`config.mk`:
```
export PLATFORM = ihp-sg13g2
export DESIGN_NAME = serial_compare
export DESIGN_NICKNAME = d
export VERILOG_FILES = /design/src/rtl/compare_pkg.sv /design/src/rtl/digit_compare.sv /design/src/rtl/serial_compare.sv
export SDC_FILE = /design/constraint.sdc
export NUM_CORES = 1
export LEC_CHECK = 0
export BUFFER_PORTS_ARGS = -buffer_cell sg13g2_buf_1
export CORE_ASPECT_RATIO = 1.4
export CORE_MARGIN = 24
export CORE_UTILIZATION = 46
export CTS_BUF_LIST = sg13g2_buf_8
export CTS_CLUSTER_DIAMETER = 50
export DETAILED_ROUTE_END_ITERATION = 16
export PLACE_DENSITY = 0.74
export SYNTH_ARGS = -nofsm -noshare
export SYNTH_HDL_FRONTEND = slang
export SYNTH_HIERARCHICAL = 1
export SYNTH_SLANG_ARGS = --single-unit
```
`constraint.sdc`:
```
create_clock -name clk -period 1.6 [get_ports clk]
set_clock_uncertainty 0.1 [all_clocks]
set_input_delay 0.08 -clock clk [delete_from_list [all_inputs] [get_ports clk]]
set_output_delay 0.08 -clock clk [all_outputs]
set_load 0.02 [all_outputs]
```
`src/rtl/compare_pkg.sv`:
```
// Shared types for the digit-serial magnitude comparator.
package compare_pkg;

  typedef enum logic [1:0] {
    IDLE = 2'd0,
    RUN  = 2'd1,
    DONE = 2'd2
  } state_t;

  typedef struct packed {
    logic lt;
    logic gt;
    logic eq;
  } result_t;

  // Number of DIGIT-wide slices in a WIDTH-bit operand.
  function automatic int num_digits(input int width, input int digit);
    return width / digit;
  endfunction

endpackage

```
`src/rtl/digit_compare.sv`:
```
// Combinational unsigned compare of one DIGIT-bit slice.
module digit_compare #(
  parameter int DIGIT = 4
) (
  input  logic [DIGIT-1:0] a,
  input  logic [DIGIT-1:0] b,
  output logic             lt,
  output logic             gt,
  output logic             eq
);

  // Narrow compare only; the parent walks the operand one slice at a time.
  always_comb begin
    lt = (a < b);
    gt = (a > b);
    eq = (a == b);
  end

endmodule

```
`src/rtl/serial_compare.sv`:
```
// Digit-serial MSB-first magnitude comparator with early exit.
// Optional feature: define COMPARE_SIGNED_EN to add a signed_mode input
// that treats operands as two's complement.
module serial_compare
  import compare_pkg::*;
#(
  parameter int WIDTH = 16,
  parameter int DIGIT = 4
) (
  input  logic             clk,
  input  logic             rst,
  input  logic             en,
  input  logic             start,
  input  logic [WIDTH-1:0] A,
  input  logic [WIDTH-1:0] B,
`ifdef COMPARE_SIGNED_EN
  input  logic             signed_mode,
`endif
  output logic             busy,
  output logic             done,
  output logic             AltB,
  output logic             AbtB,
  output logic             AeqB
);

  localparam int N  = num_digits(WIDTH, DIGIT);
  localparam int CW = (N > 1) ? $clog2(N) : 1;
  localparam logic [CW-1:0] LAST = CW'(N - 1);

  if ((WIDTH % DIGIT) != 0 || DIGIT < 1) begin : g_bad_cfg
    $error("serial_compare: WIDTH must be a positive multiple of DIGIT");
  end

  state_t           state;
  logic [CW-1:0]    cnt;
  logic [WIDTH-1:0] sa, sb;
  result_t          res;
  logic [DIGIT-1:0] da, db;
  logic             dlt, dgt, deq;
  logic             accept;

  // start is only taken when the block can begin a new compare.
  assign accept = en && start && (state == IDLE || state == DONE);

`ifdef COMPARE_SIGNED_EN
  logic sgn;

  // Signed mode travels with the operands it describes.
  always_ff @(posedge clk or posedge rst) begin
    if (rst)         sgn <= 1'b0;
    else if (accept) sgn <= signed_mode;
  end

  // Flipping the sign bits of the top slice turns the unsigned compare signed.
  always_comb begin
    da = sa[WIDTH-1 -: DIGIT];
    db = sb[WIDTH-1 -: DIGIT];
    if (sgn && cnt == LAST) begin
      da[DIGIT-1] = ~da[DIGIT-1];
      db[DIGIT-1] = ~db[DIGIT-1];
    end
  end
`else
  assign da = sa[WIDTH-1 -: DIGIT];
  assign db = sb[WIDTH-1 -: DIGIT];
`endif

  digit_compare #(.DIGIT(DIGIT)) u_dig (
    .a  (da),
    .b  (db),
    .lt (dlt),
    .gt (dgt),
    .eq (deq)
  );

  // FSM, operand shifters, digit counter and result register.
  always_ff @(posedge clk or posedge rst) begin
    if (rst) begin
      state <= IDLE;
      cnt   <= '0;
      sa    <= '0;
      sb    <= '0;
      res   <= '0;
    end else begin
      case (state)
        IDLE, DONE: begin
          if (accept) begin
            sa    <= A;
            sb    <= B;
            cnt   <= LAST;
            res   <= '0;
            state <= RUN;
          end else begin
            state <= IDLE;
          end
        end
        RUN: begin
          if (en) begin
            if (!deq) begin
              res   <= '{lt: dlt, gt: dgt, eq: 1'b0};
              state <= DONE;
            end else if (cnt == '0) begin
              res   <= '{lt: 1'b0, gt: 1'b0, eq: 1'b1};
              state <= DONE;
            end else begin
              sa  <= sa << DIGIT;
              sb  <= sb << DIGIT;
              cnt <= cnt - CW'(1);
            end
          end
        end
        default: state <= IDLE;
      endcase
    end
  end

  assign busy = (state == RUN);
  assign done = (state == DONE);
  assign AltB = res.lt;
  assign AbtB = res.gt;
  assign AeqB = res.eq;

endmodule

```
==> flow_summary.json, run 1 <==
{
  "layout.nets": 259,
  "yosysTopAreaCell": "dfrbpq_1",
  "clockBufferDepth": 2,
  "cts.sinks": 39,
  "fill_cells": 436,
  "synth_area_leaders": "dfrbpq_1 (52%), mux2_1 (28%), buf_16 (3.7%), and2_1 (3.2%), a21o_1 (1.7%)",
  "worst-slew-pin-transition_ns": 0.244,
  "synth_top_flop_cell": "dfrbpq_1",
  "hpwl_microns": 4620,
  "leakage_nw": 243,
  "dp_slack_ns": 0.0927,
  "synth_top_area_share_pct": 52.1,
  "yosysMostFrequentCell": "mux2_1",
  "port_buffers": 40,
  "core_sq_um": 7690,
  "max_cap_viol_count": 0,
  "drive_gt1_share_pct": 8.56,
  "dr.pass1.iters": 4,
  "vias": 1275,
  "ctsRootBufferMaster": "buf_8",
  "rsz0062_at_grt": "no",
  "drt-initial-drc-count": 66,
  "drv_slew": 0,
  "cts_setup_buffers": 0,
  "startpoint_type": "flop",
  "slew-limit-headroom_pct": 90.3,
  "setup_tns_ns": 0,
  "finalCritPeriodShare_pct": 90.7,
  "endpoint_kind": "flop",
  "hold_slack_ns": 0.0438,
  "insertion_delay_ns": 0.17,
  "routed_wl_microns": 5790,
  "dieArea_sq_um": 19000,
  "io_pins": 41,
  "fmaxAchievable_mhz": 689,
  "yosysSeqAreaShare_pct": 52.1,
  "vias_per_cell": 5.74,
  "die_x_microns": 123,
  "crit_required_ns": 1.55,
  "synth_common_cells": "mux2_1 (57), dfrbpq_1 (39), and2_1 (13)",
  "syn_area_sq_um": 3670,
  "drc": 0,
  "final_area_sq_um": 4160,
  "worst_ir_drop_vdd_mv": 5.32,
  "syn-instance-count": 161,
  "cp_max_fo": 8,
  "crit_arrival_ns": 1.40,
  "grt_pass1_wl_microns": 9170,
  "clk_pin_slew_ns": 0.03,
  "wl_per_cell_microns": 26.1,
  "outcome": "completed",
  "grt.overflow.total": 0,
  "gp_congestion": 0.508,
  "min_period_ns": 1.45,
  "fp-row-count": 27,
  "synth_cell_types": 24,
  "worstSetupPathType": "reg -> reg",
  "ys_ff_latch": 39,
  "syn_to_final_growth_pct": 13.4,
  "power_density_nw_per_um2": 948,
  "h-tree-depth": 3,
  "die_h_microns": 154,
  "ys_warn_count": 4,
  "drv_fanout": 0,
  "antenna_found_initial": 0,
  "finalHoldViolCount": 0,
  "setup_viol": 0,
  "cts_buffers": 9,
  "groute.usage.overall_pct": 4.44,
  "setup_slack_ns": 0.149,
  "syn_area_per_cell_sq_um": 22.8,
  "synth_fp_nets": 197,
  "postPlaceCellArea_sq_um": 3930,
  "p_total_mw": 3.94,
  "ant_nets": 0,
  "first_global_vias": 1403,
  "start_util_pct": 47.7,
  "cts_tree": "done",
  "antennaDiodeCount": 0,
  "n_tap_cell": 0,
  "grt_max_degree": 9,
  "hold_path_class": "in -> reg"
}
-- state kept, by name (all words and copies together) (netlist names) --
register and count:
sa 16, AbtB 1, AeqB 1, AltB 1
state 2, sb 16, cnt 2
-- stage by stage --
stage	cells	util (%)
6_report	222	54.1
5_1_grt	222	54.1
4_1_cts	222	53.9
3_5_place_dp	212	51.1
3_3_place_gp	212	51.1
2_1_floorplan	161	-
-- final cells by class --
type	count	area [sq um]	share of cell area, %
Clock inverter	1	5.44	0.131
Multi-Input combinational cell	110	1560	37.5
Clock buffer	9	212	5.10
Timing Repair Buffer	59	450	10.8
Inverter	4	21.8	0.524
Sequential cell	39	1910	45.9
-- logic make-up after synthesis --
| logic type | count (synthesis) | synth area share [%] |
|---|---|---|
| buffers and inverters | 12 | 5.74 |
| XOR/XNOR | 2 | 0.791 |
| multiplexers | 57 | 28.2 |
| flip-flops | 39 | 52.1 |
| AND/OR/NAND/NOR | 36 | 8.95 |
| AO/OA/AOI/OAI | 15 | 4.25 |
-- layer usage --
| metal | vias to the layer above | wire (microns) | part of all wire (%) | GRT usage [%] |
|---|---|---|---|---|
| Metal2 | 543 | 3530 | 61 | 12.4 |
| Metal5 | - | 0 | 0 | 0 |
| Metal3 | 13 | 2150 | 37 | 6.14 |
| Metal4 | 0 | 107 | 1.8 | 0 |
| Metal1 | 719 | - | - | - |
-- worst max-delay path: stages, from the launching register on --
cell      delay, ns
dfrbpq_1       0.21
xnor2_1        0.10
nand3_1        0.14
nor4_2         0.14
and2_1         0.15
o21ai_1        0.07
buf_4          0.11
buf_2          0.15
mux2_1         0.16
-- placed cells by master, fill, tap and decap left out, drive strengths merged --
cell    netlist  routed
buf           8      68
mux2         57      57
dfrbpq       39      39
and2         13      13
nand2         7       7
o21ai         6       6
inv           4       5
a21o          5       5
nand2b        5       5
nor2          3       3
a21oi         3       3
nor2b         3       3
nand3         2       2
nand3b        1       1
a22oi         1       1
or2           1       1
xnor2         1       1
xor2          1       1
nor4          1       1
-- where the power goes --
| group | internal [mW] | switching, mW | total, mW |
|---|---|---|---|
| Sequential | 1.94 | 0.175 | 2.12 |
| Combinational | 0.736 | 0.435 | 1.17 |
| Clock | 0.414 | 0.240 | 0.654 |
-- timing repair --
item / in CTS / in global routing
resized for setup: 0 / 1
endpoints found under the setup margin: 0 / 29
hold buffers: 0 / 0
-- path summary, 6_finish.rpt --
kind | startpoint | to | slack, ns | depth (start not counted)
max | sb[15]$_DFFE_PP0P_ | sa[10]$_DFFE_PP0P_ | 0.15 | 8
min | start | cnt[1]$_DFFE_PP0P_ | 0.04 | 3
max reg2reg | sb[15]$_DFFE_PP0P_ | sa[10]$_DFFE_PP0P_ | 0.15 | 8
min reg2reg | AbtB$_DFFE_PP0P_ | AbtB$_DFFE_PP0P_ | 0.20 | 1
max in group asynchronous | rst | sb[14]$_DFFE_PP0P_ | 0.78 | 4
min in group asynchronous | rst | sa[2]$_DFFE_PP0P_ | 0.09 | 2
No activity file was read; power rests on OpenSTA's default activity.
==> run 2: changes to the inputs <==
--- a/config.mk
+++ b/config.mk
@@ -8,11 +8,11 @@
 export BUFFER_PORTS_ARGS = -buffer_cell sg13g2_buf_1
 export CORE_ASPECT_RATIO = 1.4
 export CORE_MARGIN = 24
-export CORE_UTILIZATION = 46
+export CORE_UTILIZATION = 40
 export CTS_BUF_LIST = sg13g2_buf_8
 export CTS_CLUSTER_DIAMETER = 50
 export DETAILED_ROUTE_END_ITERATION = 16
-export PLACE_DENSITY = 0.74
+export PLACE_DENSITY = 0.66
 export SYNTH_ARGS = -nofsm -noshare
 export SYNTH_HDL_FRONTEND = slang
 export SYNTH_HIERARCHICAL = 1
==> run 2 against run 1 <==
  * Sequential share of layout area down 0.36 points
  * Die area up 9.6%
  * Combinational power hardly changed
  * Clock power barely moved
  * Core utilization shrank 6.7 points
  * First-iteration DRC count shrank 29%
  * Critical path type unchanged
  * Design area rose by 0.79%
  * Setup slack improved by 0.0062 ns
  * Critical path depth is the same
==> flow_summary.json, run 2 (same netlist as run 1, synthesis figures left out) <==
{
  "outcome": "completed",
  "vias_per_cell": 5.84,
  "finalCritPeriodShare_pct": 90.3,
  "die_h_microns": 161,
  "slowest_delay_ns": 0.21,
  "drt-initial-drc-count": 47,
  "finalHoldViolCount": 0,
  "routed_wl_microns": 5820,
  "wl_metal2_microns": 3560,
  "dr.pass1.iters": 4,
  "core_sq_um": 8840,
  "insertion_delay_ns": 0.17,
  "grt_max_degree": 9,
  "io_pins": 41,
  "endpoint_kind": "flop",
  "p_int_mw": 3.12,
  "max_cap_viol_count": 0,
  "wl_metal4_microns": 118,
  "start_util_pct": 41.5,
  "worstSetupPathType": "reg -> reg",
  "dp_slack_ns": 0.0615,
  "reg2reg_to": "sa[0]$_DFFE_PP0P_",
  "cp_cell_sequence": "xnor2_1 -> nand3_1 -> nor4_2 -> and2_1 -> o21ai_1 -> buf_4 -> buf_1 -> mux2_1",
  "cts_buffers": 9,
  "drv_fanout": 0,
  "leakage_nw": 314,
  "rr_worst_depth": 8,
  "fmaxAchievable_mhz": 692,
  "drv_slew": 0,
  "cp_max_fo": 6,
  "crit_required_ns": 1.55,
  "setup_slack_ns": 0.155,
  "fp-row-count": 29,
  "ant_nets": 0,
  "power.switching_mw": 0.846,
  "crit_arrival_ns": 1.40,
  "holdPathStages": 3,
  "groute.usage.overall_pct": 4.18,
  "hpwl_microns": 4720,
  "timing.rr.start": "sb[15]$_DFFE_PP0P_",
  "antennaDiodeCount": 0,
  "grt_pass1_wl_microns": 9140,
  "reg_top3": "sa: 16 flops, sb: 16 flops",
  "slew-limit-headroom_pct": 91.5,
  "setup_tns_ns": 0,
  "grt.overflow.total": 0,
  "drive_gt1_share_pct": 8.93,
  "clockBufferDepth": 2,
  "worst-slew-pin-transition_ns": 0.214,
  "n_tap_cell": 0,
  "setup_viol": 0,
  "layout.nets": 261,
  "holdPathEnd": "cnt[1]$_DFFE_PP0P_",
  "slowest_stage": "dfrbpq_1",
  "r2r_setup_slack_ns": 0.15,
  "port_buffers": 40,
  "final_common_cell": "mux2_1",
  "rsz0062_at_grt": "no",
  "cp_top_family": "simple AND/OR/NAND/NOR gates",
  "mostFrequentLayoutCells": "mux2_1 (57), buf_1 (54), dfrbpq_1 (39)",
  "hold_start": "start",
  "cts_tree": "done",
  "ctsRootBufferMaster": "buf_8",
  "worst_ir_drop_vdd_mv": 4.19,
  "vias": 1309,
  "clk_pin_slew_ns": 0.03,
  "dieArea_sq_um": 20800,
  "min_period_ns": 1.45,
  "final_area_sq_um": 4190,
  "hold_path_class": "in -> reg",
  "power_density_nw_per_um2": 946,
  "h-tree-depth": 3,
  "hold_buffers": 0,
  "fill_cells": 523,
  "syn_to_final_growth_pct": 14.2,
  "wl_per_cell_microns": 26.0,
  "first_global_vias": 1439,
  "postPlaceCellArea_sq_um": 3950,
  "pwr-share-seq_pct": 53.4,
  "dr_wl_metal3_microns": 2150,
  "path_buf_inv": 2,
  "gp_congestion": 0.497,
  "p_comb_share_pct": 30.1,
  "die_x_microns": 129,
  "startpoint_type": "flop",
  "clkPwrFrac_pct": 16.6,
  "cts.sinks": 39,
  "switching_share_pct": 21.3,
  "antenna_found_initial": 0,
  "drc": 0
}
==> run 2: power by group through the flow <==
stage                     combinational [mW]  sequential, mW  clock [mW]
after floorplan                         1.10            2.08           0
after global placement                  1.16            2.13           0
after detailed placement                1.18            2.13           0
after CTS                               1.18            2.12       0.673
after global routing                    1.31            2.16       0.716
final                                   1.19            2.11       0.657
==> run 2: worst min-delay path, cell delays in order <==
cell and delay (ns):
buf_1 0.05, nand3b_1 0.10, nand2_1 0.06
==> run 2: timing repair <==
action / in CTS / in global routing
gates resized for setup: 0 / 1
setup endpoints to repair: 0 / 33
setup buffers: 0 / 1
==> run 2: layout make-up <==
| cell class | instances | area, sq um | area share, % |
|---|---|---|---|
| flip-flops and latches | 39 | 1910 | 45.6 |
| multi-input cells | 110 | 1560 | 37.2 |
| repair buffers | 61 | 483 | 11.5 |
| clock buffers | 9 | 212 | 5.06 |
| inverters | 4 | 21.8 | 0.519 |
| clock inverters | 1 | 5.44 | 0.130 |
==> run 2: worst max-delay path by stage <==
stage,depth (start not counted),from,endpoint,slack (ns)
after floorplan,8,sb[15]$_DFFE_PP0P_,sb[13]$_DFFE_PP0P_,0.20
after global placement,7,sa[15]$_DFFE_PP0P_,sb[9]$_DFFE_PP0P_,0.09
after detailed placement,7,sb[15]$_DFFE_PP0P_,sb[6]$_DFFE_PP0P_,0.06
after CTS,7,sb[15]$_DFFE_PP0P_,sa[15]$_DFFE_PP0P_,0.05
after global routing,8,sb[15]$_DFFE_PP0P_,sb[8]$_DFFE_PP0P_,0.03
final,8,sb[15]$_DFFE_PP0P_,sa[0]$_DFFE_PP0P_,0.15
==> run 2: per-layer routing <==
| metal | vias up | share of wire [%] | global-route usage (%) |
|---|---|---|---|
| Metal3 | 20 | 37 | 5.58 |
| Metal2 | 570 | 61 | 11.7 |
| Metal1 | 719 | - | - |
| Metal5 | - | 0 | 0 |
| Metal4 | 0 | 2.0 | 0.0660 |
==> run 2: through the flow <==
stage	utilization, %	hold WS, ns	power, mW	std cells
floorplan	-	0.130	3.18	161
CTS	47.1	0.0501	3.98	223
global placement	44.7	0.199	3.29	213
finish	47.4	0.0612	3.96	224
global route	47.4	0.0565	4.19	224
detailed placement	44.7	0.201	3.31	213
==> run 3: changes to the inputs <==
--- a/config.mk
+++ b/config.mk
@@ -12,7 +12,6 @@
 export CTS_BUF_LIST = sg13g2_buf_8
 export CTS_CLUSTER_DIAMETER = 50
 export DETAILED_ROUTE_END_ITERATION = 16
-export PLACE_DENSITY = 0.66
 export SYNTH_ARGS = -nofsm -noshare
 export SYNTH_HDL_FRONTEND = slang
 export SYNTH_HIERARCHICAL = 1
==> run 3 against run 2 <==
  * Die area unchanged
  * Fmax is 1.2% lower
  * Core utilization is 0.39 points higher
  * Combinational power up 4%
  * Total power up 0.91%
  * Via count down 2.2%
  * Global-route usage increased by 0.088 points
  * Sequential cell count stayed put
==> flow_summary.json, run 3 (same netlist as run 1, synthesis figures left out) <==
{
  "drv_fanout": 0,
  "dp_slack_ns": 0.0326,
  "routed_wl_microns": 5770,
  "antennaDiodeCount": 0,
  "vias": 1280,
  "h-tree-depth": 3,
  "fmaxAchievable_mhz": 684,
  "clk_pin_slew_ns": 0.03,
  "dp.cells": 215,
  "dieArea_sq_um": 20800,
  "hold_path_class": "in -> reg",
  "cp_max_fo": 6,
  "finalCritPeriodShare_pct": 91.4,
  "grt_pass1_wl_microns": 9330,
  "dr.pass1.iters": 4,
  "antenna_found_initial": 0,
  "max_cap_viol_count": 0,
  "setup_slack_ns": 0.137,
  "hold_start": "B[1]",
  "cp_cell_sequence": "xnor2_1 -> nand3_1 -> nor4_1 -> and2_1 -> o21ai_1 -> buf_4 -> buf_4 -> mux2_1",
  "metal2_usage_pct": 11.1,
  "n_tap_cell": 0,
  "worst_path_most_repeated_cell": "buf_4",
  "clockBufferDepth": 2,
  "drc": 0,
  "busiest_layer": "Metal2",
  "start_util_pct": 41.5,
  "io_pins": 41,
  "leakage_nw": 315,
  "reg2reg_to": "sb[2]$_DFFE_PP0P_",
  "worstSetupPathType": "reg -> reg",
  "drt-initial-drc-count": 75,
  "cts_resized": 0,
  "grt_use_metal4_pct": 0,
  "cts.sinks": 39,
  "first_global_vias": 1475,
  "drive_gt1_share_pct": 8.37,
  "setup_tns_ns": 0,
  "mostFrequentLayoutCells": "mux2_1 (57), buf_1 (57), dfrbpq_1 (39)",
  "syn_to_final_growth_pct": 15.2,
  "rsz0062_at_grt": "no",
  "reg_top3": "sa: 16 flops, sb: 16 flops",
  "grt_max_degree": 9,
  "r2r_setup_slack_ns": 0.14,
  "endpoint_kind": "flop",
  "groute.usage.overall_pct": 4.26,
  "grt.overflow.total": 0,
  "p_total_mw": 4.00,
  "power_density_nw_per_um2": 946,
  "fp-row-count": 29,
  "crit_arrival_ns": 1.42,
  "rr_worst_depth": 8,
  "wl_per_cell_microns": 25.4,
  "hold_buffers": 0,
  "worst_ir_drop_vdd_mv": 9.62,
  "ctsRootBufferMaster": "buf_8",
  "die_h_microns": 161,
  "outcome": "completed",
  "die_x_microns": 129,
  "cts_tree": "done",
  "slew-limit-headroom_pct": 90.3,
  "slowest_stage": "dfrbpq_1",
  "slowest_delay_ns": 0.21,
  "drv_slew": 0,
  "stdcell_count": 227,
  "port_buffers": 40,
  "hpwl_microns": 4680,
  "core_sq_um": 8840,
  "grtUsagemetal3_pct": 6.39,
  "cts_buffers": 9,
  "min_period_ns": 1.46,
  "vias_per_cell": 5.64,
  "holdPathEnd": "sb[1]$_DFFE_PP0P_",
  "finalHoldViolCount": 0,
  "crit_required_ns": 1.55,
  "timing.rr.start": "sb[15]$_DFFE_PP0P_",
  "setup_viol": 0,
  "worst-slew-pin-transition_ns": 0.242,
  "insertion_delay_ns": 0.17,
  "gp_congestion": 0.512,
  "startpoint_type": "flop",
  "holdPathStages": 3,
  "layout.nets": 264,
  "ant_nets": 0
}
## run 3: cell types whose count changed in the layout (fill, tap and decap cells not counted)
cell,delta
nor4_2,-1
buf_4,-1
buf_1,+3
buf_2,-1
buf_8,+2
nor4_1,+1
## run 3: through the flow
step                      util [%]  area, sq um  hold WS, ns
after floorplan                  -         3670        0.130
after global placement        45.1         3990        0.199
after detailed placement      45.1         3990        0.201
after CTS                     47.6         4200       0.0512
after global routing          47.8         4230       0.0574
final                         47.8         4230       0.0597
## run 3: per-layer routing
layer	routed length [microns]	vias up
Metal5	0	-
Metal4	22	0
Metal3	2330	4
Metal2	3410	550
Metal1	-	726
## run 3: power breakdown
group / internal (mW) / switching [mW] / total (mW)
clock network: 0.414 / 0.243 / 0.657
logic: 0.801 / 0.437 / 1.24
registers: 1.94 / 0.164 / 2.11
## run 3: repair_timing
action / 4_1_cts / 5_1_grt
setup buffers: 0 / 2
setup endpoints to repair: 0 / 32
hold endpoints to repair: 0 / 0
## run 3: final cells by class
cell class              instances  area (sq um)
clock buffers                   9           212
clock inverters                 1          5.44
fillers                       516          4610
inverters                       4          21.8
multi-input cells             110          1550
flip-flops and latches         39          1910
repair buffers                 64           528
## run 3: worst max-delay path by stage
stage                  startpoint            endpoint  depth (start not counted)
6_report       sb[15]$_DFFE_PP0P_   sb[2]$_DFFE_PP0P_                          8
2_1_floorplan  sb[15]$_DFFE_PP0P_  sb[13]$_DFFE_PP0P_                          8
3_5_place_dp   sa[12]$_DFFE_PP0P_   sa[0]$_DFFE_PP0P_                          6
4_1_cts        sa[12]$_DFFE_PP0P_   sa[0]$_DFFE_PP0P_                          6
5_1_grt        sb[15]$_DFFE_PP0P_   sa[4]$_DFFE_PP0P_                          8
3_3_place_gp   sa[12]$_DFFE_PP0P_   sa[0]$_DFFE_PP0P_                          6
## run 3: worst max-delay path: cells and delay by family, from the launching register on
kind                      cells  cell delay [ns]
buffers and inverters         2             0.22
and+or+nand+nor               3             0.47
DFF                           1             0.21
xor gates and xnor gates      1             0.10
muxes                         1             0.13
AOI/OAI and AO/OA             1             0.12
